**src/rtl/melody_sequencer.sv**
```systemverilog
// Score-driven melody player: steps through a small writable score RAM and
// drives the beeper tone generator with one note code per entry plus silent gaps.
module melody_sequencer #(
    parameter int BEAT_CYCLES = 3000000,
    parameter int GAP_CYCLES  = 120000,
    parameter int DEPTH       = 64,
    parameter int AW          = 6
) (
    input  logic          clk,
    input  logic          rst_n,
    input  logic          wr_en,
    input  logic [AW-1:0] wr_addr,
    input  logic [7:0]    wr_data,
    input  logic          start,
    input  logic          stop,
    input  logic          loop_en,
    output logic [4:0]    tone,
    output logic          tone_en,
    output logic          busy,
    output logic          done,
    output logic [AW-1:0] note_idx
);

    localparam int BW = (BEAT_CYCLES > 1) ? $clog2(BEAT_CYCLES) : 1;
    localparam int GW = (GAP_CYCLES > 1) ? $clog2(GAP_CYCLES) : 1;
    localparam logic [BW-1:0] BEAT_LAST = BW'(BEAT_CYCLES - 1);
    localparam logic [GW-1:0] GAP_LAST  = GW'((GAP_CYCLES > 0) ? GAP_CYCLES - 1 : 0);
    localparam logic [AW-1:0] LAST_IDX  = AW'(DEPTH - 1);
    localparam logic [AW-1:0] IDX_ZERO  = {AW{1'b0}};
    localparam logic          HAS_GAP   = (GAP_CYCLES > 0);
    localparam logic [4:0]    CODE_END  = 5'd31;
    localparam logic [4:0]    CODE_NOTE_MAX = 5'd21;

    typedef enum logic [2:0] {
        ST_IDLE   = 3'd0,
        ST_FETCH  = 3'd1,
        ST_DECODE = 3'd2,
        ST_PLAY   = 3'd3,
        ST_GAP    = 3'd4
    } state_t;

    state_t        state_r;
    logic [7:0]    mem_r [DEPTH];
    logic [7:0]    rd_data_r;
    logic [AW-1:0] idx_r;
    logic [BW-1:0] cyc_cnt_r;
    logic [2:0]    beats_left_r;
    logic [GW-1:0] gap_cnt_r;

    logic [4:0]    code_s;
    logic [2:0]    dur_s;
    logic          is_end_s;
    logic          is_note_s;
    logic          play_last_s;
    logic          adv_s;
    logic          finish_s;

    // Score RAM: synchronous write, registered read of the current index.
    always_ff @(posedge clk) begin
        if (wr_en && (wr_addr <= LAST_IDX)) begin
            mem_r[wr_addr] <= wr_data;
        end
        rd_data_r <= mem_r[idx_r];
    end

    // Entry decode and end-of-entry conditions.
    always_comb begin
        code_s      = rd_data_r[4:0];
        dur_s       = rd_data_r[7:5];
        is_end_s    = (code_s == CODE_END);
        is_note_s   = (code_s != 5'd0) && (code_s <= CODE_NOTE_MAX);
        play_last_s = (cyc_cnt_r == BEAT_LAST) && (beats_left_r == 3'd0);
        if (state_r == ST_PLAY) begin
            adv_s = play_last_s && !HAS_GAP;
        end else if (state_r == ST_GAP) begin
            adv_s = (gap_cnt_r == GAP_LAST);
        end else begin
            adv_s = 1'b0;
        end
        // The last entry behaves like an END marker when advancing.
        finish_s = (idx_r == LAST_IDX) && !loop_en;
    end

    // Sequencer FSM with registered outputs.
    always_ff @(posedge clk or negedge rst_n) begin
        if (!rst_n) begin
            state_r      <= ST_IDLE;
            idx_r        <= IDX_ZERO;
            cyc_cnt_r    <= {BW{1'b0}};
            beats_left_r <= 3'd0;
            gap_cnt_r    <= {GW{1'b0}};
            tone         <= 5'd0;
            tone_en      <= 1'b0;
            busy         <= 1'b0;
            done         <= 1'b0;
            note_idx     <= IDX_ZERO;
        end else if (stop && (state_r != ST_IDLE)) begin
            state_r <= ST_IDLE;
            tone    <= 5'd0;
            tone_en <= 1'b0;
            busy    <= 1'b0;
            done    <= 1'b0;
        end else begin
            case (state_r)
                ST_IDLE: begin
                    done <= 1'b0;
                    if (start && !stop) begin
                        idx_r   <= IDX_ZERO;
                        busy    <= 1'b1;
                        state_r <= ST_FETCH;
                    end else begin
                        state_r <= ST_IDLE;
                    end
                end
                ST_FETCH: begin
                    state_r <= ST_DECODE;
                end
                ST_DECODE: begin
                    if (is_end_s) begin
                        // END at entry 0 would loop forever with no playback.
                        if (loop_en && (idx_r != IDX_ZERO)) begin
                            idx_r   <= IDX_ZERO;
                            state_r <= ST_FETCH;
                        end else begin
                            busy    <= 1'b0;
                            done    <= 1'b1;
                            state_r <= ST_IDLE;
                        end
                    end else begin
                        tone         <= is_note_s ? code_s : 5'd0;
                        tone_en      <= is_note_s;
                        note_idx     <= idx_r;
                        cyc_cnt_r    <= {BW{1'b0}};
                        beats_left_r <= dur_s;
                        state_r      <= ST_PLAY;
                    end
                end
                ST_PLAY: begin
                    if (cyc_cnt_r == BEAT_LAST) begin
                        cyc_cnt_r    <= {BW{1'b0}};
                        beats_left_r <= beats_left_r - 3'd1;
                    end else begin
                        cyc_cnt_r <= cyc_cnt_r + BW'(1);
                    end
                    if (play_last_s) begin
                        tone      <= 5'd0;
                        tone_en   <= 1'b0;
                        gap_cnt_r <= {GW{1'b0}};
                        state_r   <= ST_GAP;
                    end else begin
                        state_r <= ST_PLAY;
                    end
                end
                ST_GAP: begin
                    gap_cnt_r <= gap_cnt_r + GW'(1);
                    state_r   <= ST_GAP;
                end
                default: begin
                    tone    <= 5'd0;
                    tone_en <= 1'b0;
                    busy    <= 1'b0;
                    state_r <= ST_IDLE;
                end
            endcase
            // Advance overrides the PLAY/GAP next state chosen above.
            if (adv_s) begin
                if (finish_s) begin
                    busy    <= 1'b0;
                    done    <= 1'b1;
                    state_r <= ST_IDLE;
                end else begin
                    idx_r   <= (idx_r == LAST_IDX) ? IDX_ZERO : idx_r + AW'(1);
                    state_r <= ST_FETCH;
                end
            end
        end
    end

endmodule

```
**config.mk**
```make
export PLATFORM = asap7
export DESIGN_NAME = melody_sequencer
export DESIGN_NICKNAME = d
export VERILOG_FILES = /design/src/rtl/melody_sequencer.sv
export SDC_FILE = /design/constraint.sdc
export NUM_CORES = 1
export LEC_CHECK = 0
export BUFFER_PORTS_ARGS = -buffer_cell BUFx2_ASAP7_75t_R
export CAP_MARGIN = 5
export CORE_ASPECT_RATIO = 1.1
export CORE_MARGIN = 1.5
export CORE_UTILIZATION = 40
export CORNER = WC
export CTS_BUF_LIST = BUFx16f_ASAP7_75t_R
export DETAILED_ROUTE_END_ITERATION = 6
export PLACE_DENSITY = 0.62
export SLEW_MARGIN = 5
export SYNTH_ARGS = -nofsm -noshare
export SYNTH_HDL_FRONTEND = slang
export SYNTH_SLANG_ARGS = --single-unit
```
**constraint.sdc**
```tcl
# times in ps, capacitances in fF
create_clock -name clk -period 660 [get_ports clk]
set_clock_uncertainty 15 [all_clocks]
set_input_delay 132 -clock clk [delete_from_list [all_inputs] [get_ports clk]]
set_output_delay 132 -clock clk [all_outputs]
set_load 0.5 [all_outputs]
```
==> run_results.csv, run 1 <==
group,metric,value,unit
run_status,status,"finished, final reports clean",
die,fp-row-count,123,
synthesis,synth_top_cell_by_area,"DFFHQNx1",
synthesis,syn_inst,3182,
layout,drive_gt1_share,25.4,%
sta,maxSlewHeadroom,22.9,%
grt,grt_pass1_vias,23300,
layout,area_delta_synth_final,4.29,%
sta,worstMarginPinSlew,247,ps
die,dieArea,1220,µm²
grt,grt_max_degree,58,
critical_path,startpoint_type,"flip-flop",
placed_design,hpwlAfterDp,6010,µm
synthesis,netlist_area,406,µm²
synthesis,async_reset_ff_share,11.1,%
clocking,clk_pin_slew,23,ps
power,ir_drop,2.31,mV
die,die_w,33.4,µm
clocking,clock_latency,110,ps
clocking,cts_root_buf,"BUFx16f",
clocking,cts_tree,"built",
critical_path,worstPathMaxFanout,15,
power,p_leak,4.97,µW
run,cap_viol_max_count,0,
placed_design,globalplace.congestion,0.577,
layout,design_area,424,µm²
clocking,cts_hold_buf,0,
detailed_routing,wl_per_cell,2.60,µm
min_path,worstHoldPathType,"in2async",
detailed_routing,vias_per_cell,7.83,
sta,rsz0062_at_grt,"no",
synthesis,synth-seq-area-share,43.4,%
sta,layout_min_cycle_time,590,ps
die,die-height,36.4,µm
detailed_routing,routed-via-count,27200,
detailed_routing,drt_pass1_iterations,4,
die,ios,34,
synthesis,ys_seq_elements,585,
placed_design,placed_cell_area,410,µm²
sta,tns,0,ps
detailed_routing,drtIter0Drc,708,
synthesis,synthTopCellsByCount,"DFFHQNx1 (520), AO21x1 (462), NAND2x1 (386)",
critical_path,crit_path_end_kind,"flip-flop",
sta,hold_viol_final,0,
detailed_routing,drcViolationCount,0,
critical_path,cp.required,717,ps
critical_path,setup.worst_path.class,"reg2reg",
detailed_routing,ant_nets,0,
grt,grt.total_usage,8.68,%
synthesis,ys_top_cells_by_area,"DFFHQNx1 (37%), AO21x1 (9.9%), NAND2x1 (8.3%)",
power,p_sw_share,27.3,%
synthesis,ys.warnings.count,1,
clocking,cts_buffers,35,
clocking,cts_sinks,585,
clocking,clockBufferDepth,3,
sta,setup_viol,0,
synthesis,synth-main-ff-cell,"DFFHQNx1",
layout,nets,3162,
sta,slew_viol_final,0,
power,p_per_area,5440,nW/µm²
synthesis,ys_types,35,
die,coreArea,1010,µm²
detailed_routing,wl,9050,µm
power,internal-power,1670,µW
synthesis,synth_top_area_share,37.3,%
die,initial_core_util,40.3,%
power,pwr-share-seq,50.7,%
clocking,cts_setup_buffers,0,
placed_design,io_buffers,33,
sta,fmax,1700,MHz
sta,min_period_over_period,89.3,%
power,clkPwrFrac,26.9,%
power,power_switching,629,µW
grt,grt_pass1_wl,13500,µm
power,p_comb_share,22.4,%
synthesis,postSynthAreaPerCell,0.128,µm²
clocking,cts_resized,0,
synthesis,yosysMostFrequentCell,"DFFHQNx1",
grt,grt.overflow.total,0,
layout,antenna_cells,0,
critical_path,arrival,646,ps
clocking,htreeDepth,2,
[final timing paths]
check | from | endpoint | slack (ps) | cells past startpoint
setup / recovery | rd_data_r[4] | cyc_cnt_r[7] | 70 | 6
hold / removal | rst_n | gap_cnt_r[15] | 48 | 1
setup reg to reg | rd_data_r[4] | cyc_cnt_r[7] | 70 | 6
max in group asynchronous | rst_n | state_r[2] | 422 | 2
hold reg to reg | tone_en | tone_en | 68 | 1
min in group clk | stop | cyc_cnt_r[0] | 68 | 3
[through the flow]
stage	worst slack, ps	total power [µW]	instances	hold slack (ps)	utilization [%]
6_report	70.5	2310	3476	48.3	42.1
5_1_grt	48.7	2370	3476	50.0	42.1
4_1_cts	74.5	2310	3476	43.7	42.1
3_5_place_dp	80.2	1710	3413	69.9	40.7
3_3_place_gp	77.9	1710	3413	68.8	40.7
2_1_floorplan	99.5	1640	3246	63.0	-
[sequential cells by signal, summed over array words and instances, names as in the netlist]
signal        count
tone              5
busy              1
beats_left_r      3
gap_cnt_r        17
state_r           3
idx_r             6
cyc_cnt_r        22
tone_en           1
note_idx          6
mem_r           512
done              1
rd_data_r         8
[cell usage in the layout (no fill, tap or decap), drive strengths merged, types with 73 or more instances in the layout]
cell type and instances:
AND3 103, AND2 133, OA21 256, OA211 174, NOR2 290, DFFHQN 520
INV 241, AO21 462, OR3 73, NAND2 386, BUF 177
[power by group through the flow]
stage	clock network (µW)	registers, µW	logic, µW
6_report	620	1170	517
5_1_grt	651	1180	545
4_1_cts	627	1170	517
3_5_place_dp	0	1190	515
3_3_place_gp	0	1190	512
2_1_floorplan	0	1180	466
[cell type report]
| type | instances | area [µm²] |
|---|---|---|
| Tap cell | 308 | 8.98 |
| Clock buffer | 37 | 11.9 |
| Inverter | 215 | 9.48 |
| Sequential cell | 585 | 176 |
| Tie cell | 65 | 2.84 |
| Fill cell | 4995 | 584 |
| Timing Repair Buffer | 140 | 12.4 |
| Multi-Input combinational cell | 2100 | 200 |
| Clock inverter | 26 | 2.07 |
[logic make-up (layout without fill, tap and decap cells)]
group,count (synthesis),after routing,synth area share [%]
buffers and inverters,496,418,7.42
adders and majority gates,1,1,0.0323
DFF,585,585,43.4
xor gates and xnor gates,7,7,0.276
AOI/OAI and AO/OA,1009,1009,25.2
other,1,65,0.0108
and+or+nand+nor,1083,1083,23.7
[worst max-delay path: stages, from the launching register on]
cell      delay [ps]
DFFHQNx1         119
OR5x1             95
OR4x1             84
NAND2x1           34
AO21x1            97
BUFx2             63
AND3x1            37
[layer usage]
layer / track usage [%] / vias to the layer above / wire (µm)
M7: 0 / - / 0
M6: 0 / 0 / 0
M5: 0.963 / 0 / 113
M4: 1.68 / 84 / 732
M3: 17.0 / 1261 / 4230
M2: 22.5 / 15300 / 3970
M1: - / 10500 / -
No activity file was read; power rests on OpenSTA's default activity.
==> inputs of run 2 (changes only) <==
Settings changed: MAX_ROUTING_LAYER set to M5, SLEW_MARGIN 5 to 20.
Clock period 660 ps to 749 ps, I/O delays scaled along.
==> run_results.csv, run 2 (same netlist as run 1, synthesis figures left out) <==
group,metric,value,unit
placed_design,hpwlAfterDp,5920,µm
min_path,worstHoldPathType,"in2async",
die,coreArea,1010,µm²
clocking,clock_latency,114,ps
placed_design,io_buffers,33,
detailed_routing,vias_per_cell,7.88,
grt,grt_pass1_wl,13400,µm
clocking,cts_hold_buf,0,
sta,hold_viol_final,0,
die,initial_core_util,40.3,%
power,p_leak,4.90,µW
layout,final_common_cell,"DFFHQNx1",
power,p_per_area,4850,nW/µm²
grt,m4_usage,1.71,%
detailed_routing,routed-via-count,27100,
layout,final_cell_mix,"DFFHQNx1 (520), AO21x1 (462), NAND2x1 (386), NOR2x1 (290), OA21x2 (256)",
detailed_routing,drt_pass1_iterations,4,
run_status,status,"finished, final reports clean",
layout,post-route-util,41.8,%
layout,design_area,422,µm²
critical_path,worstPathMaxFanout,16,
detailed_routing,wl_per_cell,2.63,µm
detailed_routing,wl,9040,µm
clocking,clk_pin_slew,22,ps
power,ir_drop,1.94,mV
detailed_routing,drtIter0Drc,647,
grt,use_m2,22.7,%
clocking,cts_tree,"built",
clocking,cts_sinks,585,
sta,fmax,1580,MHz
layout,drive_gt1_share,24.3,%
sta,setup_viol,0,
grt,grt_pass1_vias,23100,
critical_path,cp.required,808,ps
die,die-height,36.4,µm
detailed_routing,ant_nets,0,
layout,antenna_cells,0,
die,fp-row-count,123,
sta,min_period_over_period,84.3,%
placed_design,globalplace.congestion,0.648,
die,die_w,33.4,µm
layout,filler_cell_count,4957,
layout,regMostFlops,"mem_r",
die,dieArea,1220,µm²
clocking,clockBufferDepth,3,
run,cap_viol_max_count,0,
grt,grt_busiest_layer,"M2",
critical_path,startpoint_type,"flip-flop",
clocking,cts_root_buf,"BUFx16f",
layout,area_delta_synth_final,3.74,%
critical_path,arrival,691,ps
placed_design,placed_cell_area,406,µm²
sta,rsz0062_at_grt,"no",
power,power,2050,µW
sta,worstMarginPinSlew,243,ps
sta,slew_viol_final,0,
detailed_routing,drcViolationCount,0,
critical_path,crit_path_end_kind,"flip-flop",
clocking,cts_setup_buffers,0,
clocking,htreeDepth,2,
layout,largest_reg_flops,512,
critical_path,setup.worst_path.class,"reg2reg",
sta,tns,0,ps
layout,layout.cells.non_filler,3438,
grt,grt.overflow.total,0,
die,ios,34,
grt,grt_max_degree,82,
layout,nets,3123,
clocking,cts_resized,0,
grt,m3_usage,16.6,%
grt,grt.total_usage,11.3,%
sta,maxSlewHeadroom,24.2,%
layout,reg_top3,"mem_r x512, cyc_cnt_r x22, gap_cnt_r x17",
sta,layout_min_cycle_time,631,ps
clocking,cts_buffers,36,
placed_design,dp.cells,3369,
## run 2: cell types whose count changed in the layout (fill, tap and decap cells not counted), sizes merged
| cell | change |
|---|---|
| INV | -3 |
| BUF | -39 |
| CKINVDC | +4 |
## run 2: per-stage QoR
| stage | setup WS, ps | hold slack, ps |
|---|---|---|
| after global placement | 132 | 68.8 |
| final | 118 | 42.4 |
| after detailed placement | 128 | 70.2 |
| after global routing | 104 | 45.0 |
| after CTS | 121 | 41.2 |
| after floorplan | 188 | 63.0 |
## run 2: power breakdown
| part | leakage, µW | internal, µW | switching [µW] |
|---|---|---|---|
| Combinational | 2.79 | 264 | 185 |
| Clock | 0.304 | 286 | 276 |
| Sequential | 1.81 | 930 | 99.9 |
| Total | 4.90 | 1480 | 561 |
## run 2: cell type report
type                            instances  area, µm²  share of cell area [%]
Clock buffer                           38       12.2                    2.89
Clock inverter                         27       2.97                   0.705
Tie cell                               65       2.84                   0.674
Tap cell                              308       8.98                    2.13
Sequential cell                       585        176                    41.8
Inverter                              215       9.48                    2.25
Multi-Input combinational cell       2100        200                    47.4
Timing Repair Buffer                  100       8.97                    2.13
## run 2: worst paths after layout
check / from / end / slack (ps) / cells after the start
min in group clk: tone[2] / tone[2] / 69 / 1
worst min register to register: tone[2] / tone[2] / 69 / 1
max in group asynchronous: rst_n / cyc_cnt_r[20] / 514 / 2
worst max register to register: rd_data_r[4] / beats_left_r[0] / 118 / 6
worst max-delay path: rd_data_r[4] / beats_left_r[0] / 118 / 6
worst min-delay path: rst_n / note_idx[2] / 42 / 1
## run 2: layer usage
layer	vias to the layer above	wire length, µm
M7	-	0
M6	0	0
M5	0	125
M4	86	744
M3	1222	4180
M2	15300	3990
M1	10500	-
## run 2: critical path, stage by stage (launching register included)
cell      delay [ps]
DFFHQNx1         119
OR5x1             96
OR4x1             85
NAND2x1           69
AO21x1           116
OR3x1             53
OA211x2           38
==> inputs of run 3 (changes only) <==
Settings changed: ABC_AREA set to 1, PLACE_DENSITY 0.62 to 0.64.
Clock period 749 ps to 540 ps, I/O delays scaled along.
==> run_results.csv, run 3 <==
group,metric,value,unit
critical_path,arrival,589,ps
synthesis,async_reset_ff_share,11.1,%
critical_path,crit_path_end_kind,"flip-flop",
power,p_leak,5.56,µW
placed_design,globalplace.congestion,0.627,
detailed_routing,wl_per_cell,2.44,µm
sta,hold_viol_final,0,
synthesis,synth-main-ff-cell,"DFFHQNx1",
die,initial_core_util,40.4,%
power,ir_drop,2.65,mV
layout,area_delta_synth_final,6.34,%
detailed_routing,ant_nets,0,
layout,regMostFlops,"mem_r",
sta,maxSlewHeadroom,30.9,%
sta,slew_viol_final,0,
grt,use_m2,23.0,%
synthesis,synth_top_cell_by_area,"DFFHQNx1",
synthesis,synth_top_area_share,35.5,%
clocking,cts_tree,"built",
critical_path,cp.required,608,ps
critical_path,cp_slowest_cell,"DFFASRHQNx1",
synthesis,yosysMostFrequentCell,"AO21x1",
critical_path,startpoint_type,"flip-flop",
critical_path,crit_path_cell_trace,"BUFx6f -> INVx11 -> BUFx6f -> OA21x2 -> AOI21x1 -> AOI21x1 -> OAI21x1 -> AOI21x1 -> NOR2x1 -> OAI21x1",
synthesis,ys_top_cells_by_area,"DFFHQNx1 (36%), AO21x1 (11%), OA21x2 (9.2%)",
detailed_routing,routed-via-count,28400,
sta,fmax,1920,MHz
min_path,worstHoldPathType,"in2async",
die,die-height,37.3,µm
placed_design,dp.cells,3777,
power,p_per_area,7260,nW/µm²
clocking,cts_root_buf,"BUFx16f",
detailed_routing,drtIter0Drc,496,
sta,rsz0062_at_grt,"no",
run,cap_viol_max_count,0,
grt,m3_usage,17.1,%
clocking,htreeDepth,2,
grt,grt_pass1_vias,24700,
sta,setup_viol,0,
layout,antenna_cells,0,
synthesis,ys_types,42,
grt,grt_pass1_wl,14100,µm
die,die_w,34.2,µm
critical_path,crit_top_cell,"AOI21x1",
synthesis,synth-seq-area-share,41.3,%
critical_path,critPathMaxStageDelay,105,ps
clocking,clock_latency,112,ps
synthesis,ys.warnings.count,1,
die,coreArea,1060,µm²
clocking,clk_pin_slew,22,ps
layout,largest_reg_flops,512,
detailed_routing,vias_per_cell,7.38,
run_status,status,"finished, final reports clean",
clocking,cts_sinks,585,
synthesis,postSynthAreaPerCell,0.125,µm²
layout,reg_top3,"mem_r x512, cyc_cnt_r x22, gap_cnt_r x17",
sta,worstMarginPinSlew,221,ps
detailed_routing,drt_pass1_iterations,4,
synthesis,synthTopCellsByCount,"AO21x1 (524), DFFHQNx1 (520), NOR2x1 (410)",
layout,final_cell_mix,"AO21x1 (524), DFFHQNx1 (520), NOR2x1 (410), NAND2x1 (400), OA21x2 (387)",
grt,grt_busiest_layer,"M2",
synthesis,ys_seq_elements,585,
clocking,clockBufferDepth,3,
die,dieArea,1270,µm²
synthesis,netlist_area,427,µm²
layout,nets,3520,
clocking,cts_buffers,36,
synthesis,syn_inst,3427,
die,ios,34,
sta,tns,0,ps
sta,min_period_over_period,96.4,%
layout,final_common_cell,"AO21x1",
layout,filler_cell_count,5282,
detailed_routing,drcViolationCount,0,
placed_design,io_buffers,33,
grt,grt_max_degree,44,
critical_path,crit_family,"compound AO/OA/AOI/OAI gates",
layout,layout.cells.non_filler,3842,
critical_path,setup.worst_path.class,"reg2reg",
grt,grt.overflow.total,0,
layout,multiInputGateArea,214,µm²
placed_design,hpwlAfterDp,6210,µm
grt,m4_usage,1.16,%
layout,ff_latch_area,176,µm²
die,fp-row-count,126,
detailed_routing,wl,9380,µm
sta,layout_min_cycle_time,520,ps
critical_path,worst-path-buf-inv,3,
grt,grt.total_usage,11.3,%
critical_path,worstPathMaxFanout,34,
layout,drive_gt1_share,20.7,%
run 3: cell count changes after synthesis, sizes merged, moves of 25 or more:
| cell | previous run | this run |
|---|---|---|
| OR3 | 73 | 9 |
| NOR2 | 290 | 417 |
| AND3 | 103 | 54 |
| OA211 | 174 | 0 |
| AND2 | 133 | 30 |
| INV | 215 | 387 |
| OR4 | 45 | 1 |
| OR2 | 28 | 3 |
| AOI21 | 13 | 125 |
| OAI21 | 34 | 177 |
| OA21 | 256 | 387 |
| AO21 | 462 | 524 |
| BUF | 281 | 238 |
run 3: layout make-up:
type,instances,share of cell area (%)
clock buffer,39,2.75
clock inverter,25,0.459
inverter,387,3.87
multi-input combinational,2216,47.2
sequential,585,38.8
tap,316,2.03
tie,65,0.626
timing repair buffer,209,4.26
run 3: metal layers:
| metal | share of wire (%) | wire (µm) |
|---|---|---|
| M2 | 44 | 4140 |
| M3 | 47 | 4440 |
| M4 | 7.3 | 681 |
| M5 | 1.3 | 125 |
| M6 | 0 | 0 |
| M7 | 0 | 0 |
run 3: path summary, 6_finish.rpt:
kind / startpoint / endpoint / slack, ps / cells past startpoint
min reg2reg: beats_left_r[1] / beats_left_r[1] / 67 / 1
min: rst_n / cyc_cnt_r[19] / 25 / 2
max: idx_r[0] / rd_data_r[1] / 20 / 10
min in group clk: loop_en / idx_r[3] / 49 / 4
max in group asynchronous: rst_n / gap_cnt_r[0] / 330 / 3
max reg2reg: idx_r[0] / rd_data_r[1] / 20 / 10
run 3: timing repair:
item                                   CTS  global route
resized for setup                        0             0
hold buffers                             0             1
setup endpoints to repair                0             0
endpoints found under the hold margin    0             1
setup buffers                            0             0
run 3: power breakdown:
part	switching [µW]	internal, µW	leakage, µW	total (µW)
logic	684	552	3.58	1240
registers	75.8	1210	1.68	1280
clock network	371	401	0.299	772
run 3: through the flow:
step / setup slack [ps] / instance area [µm²] / total power [µW] / util (%) / hold WS, ps
floorplan: 84.9 / 430 / 2360 / - / 63.2
global placement: 31.5 / 439 / 2550 / 41.5 / 65.8
detailed placement: 31.4 / 439 / 2550 / 41.5 / 66.6
CTS: 26.5 / 454 / 3300 / 42.9 / 3.08
global route: 8.96 / 454 / 3400 / 42.9 / 22.7
finish: 19.6 / 454 / 3300 / 42.9 / 24.9
run 3: kinds of logic after synthesis:
group	after synthesis	synth area share [%]
simple gates	966	20.7
compound gates	1240	29.1
flops	585	41.3
other cells	1	0.0102
buf+inv	625	8.54
xor+xnor	10	0.376
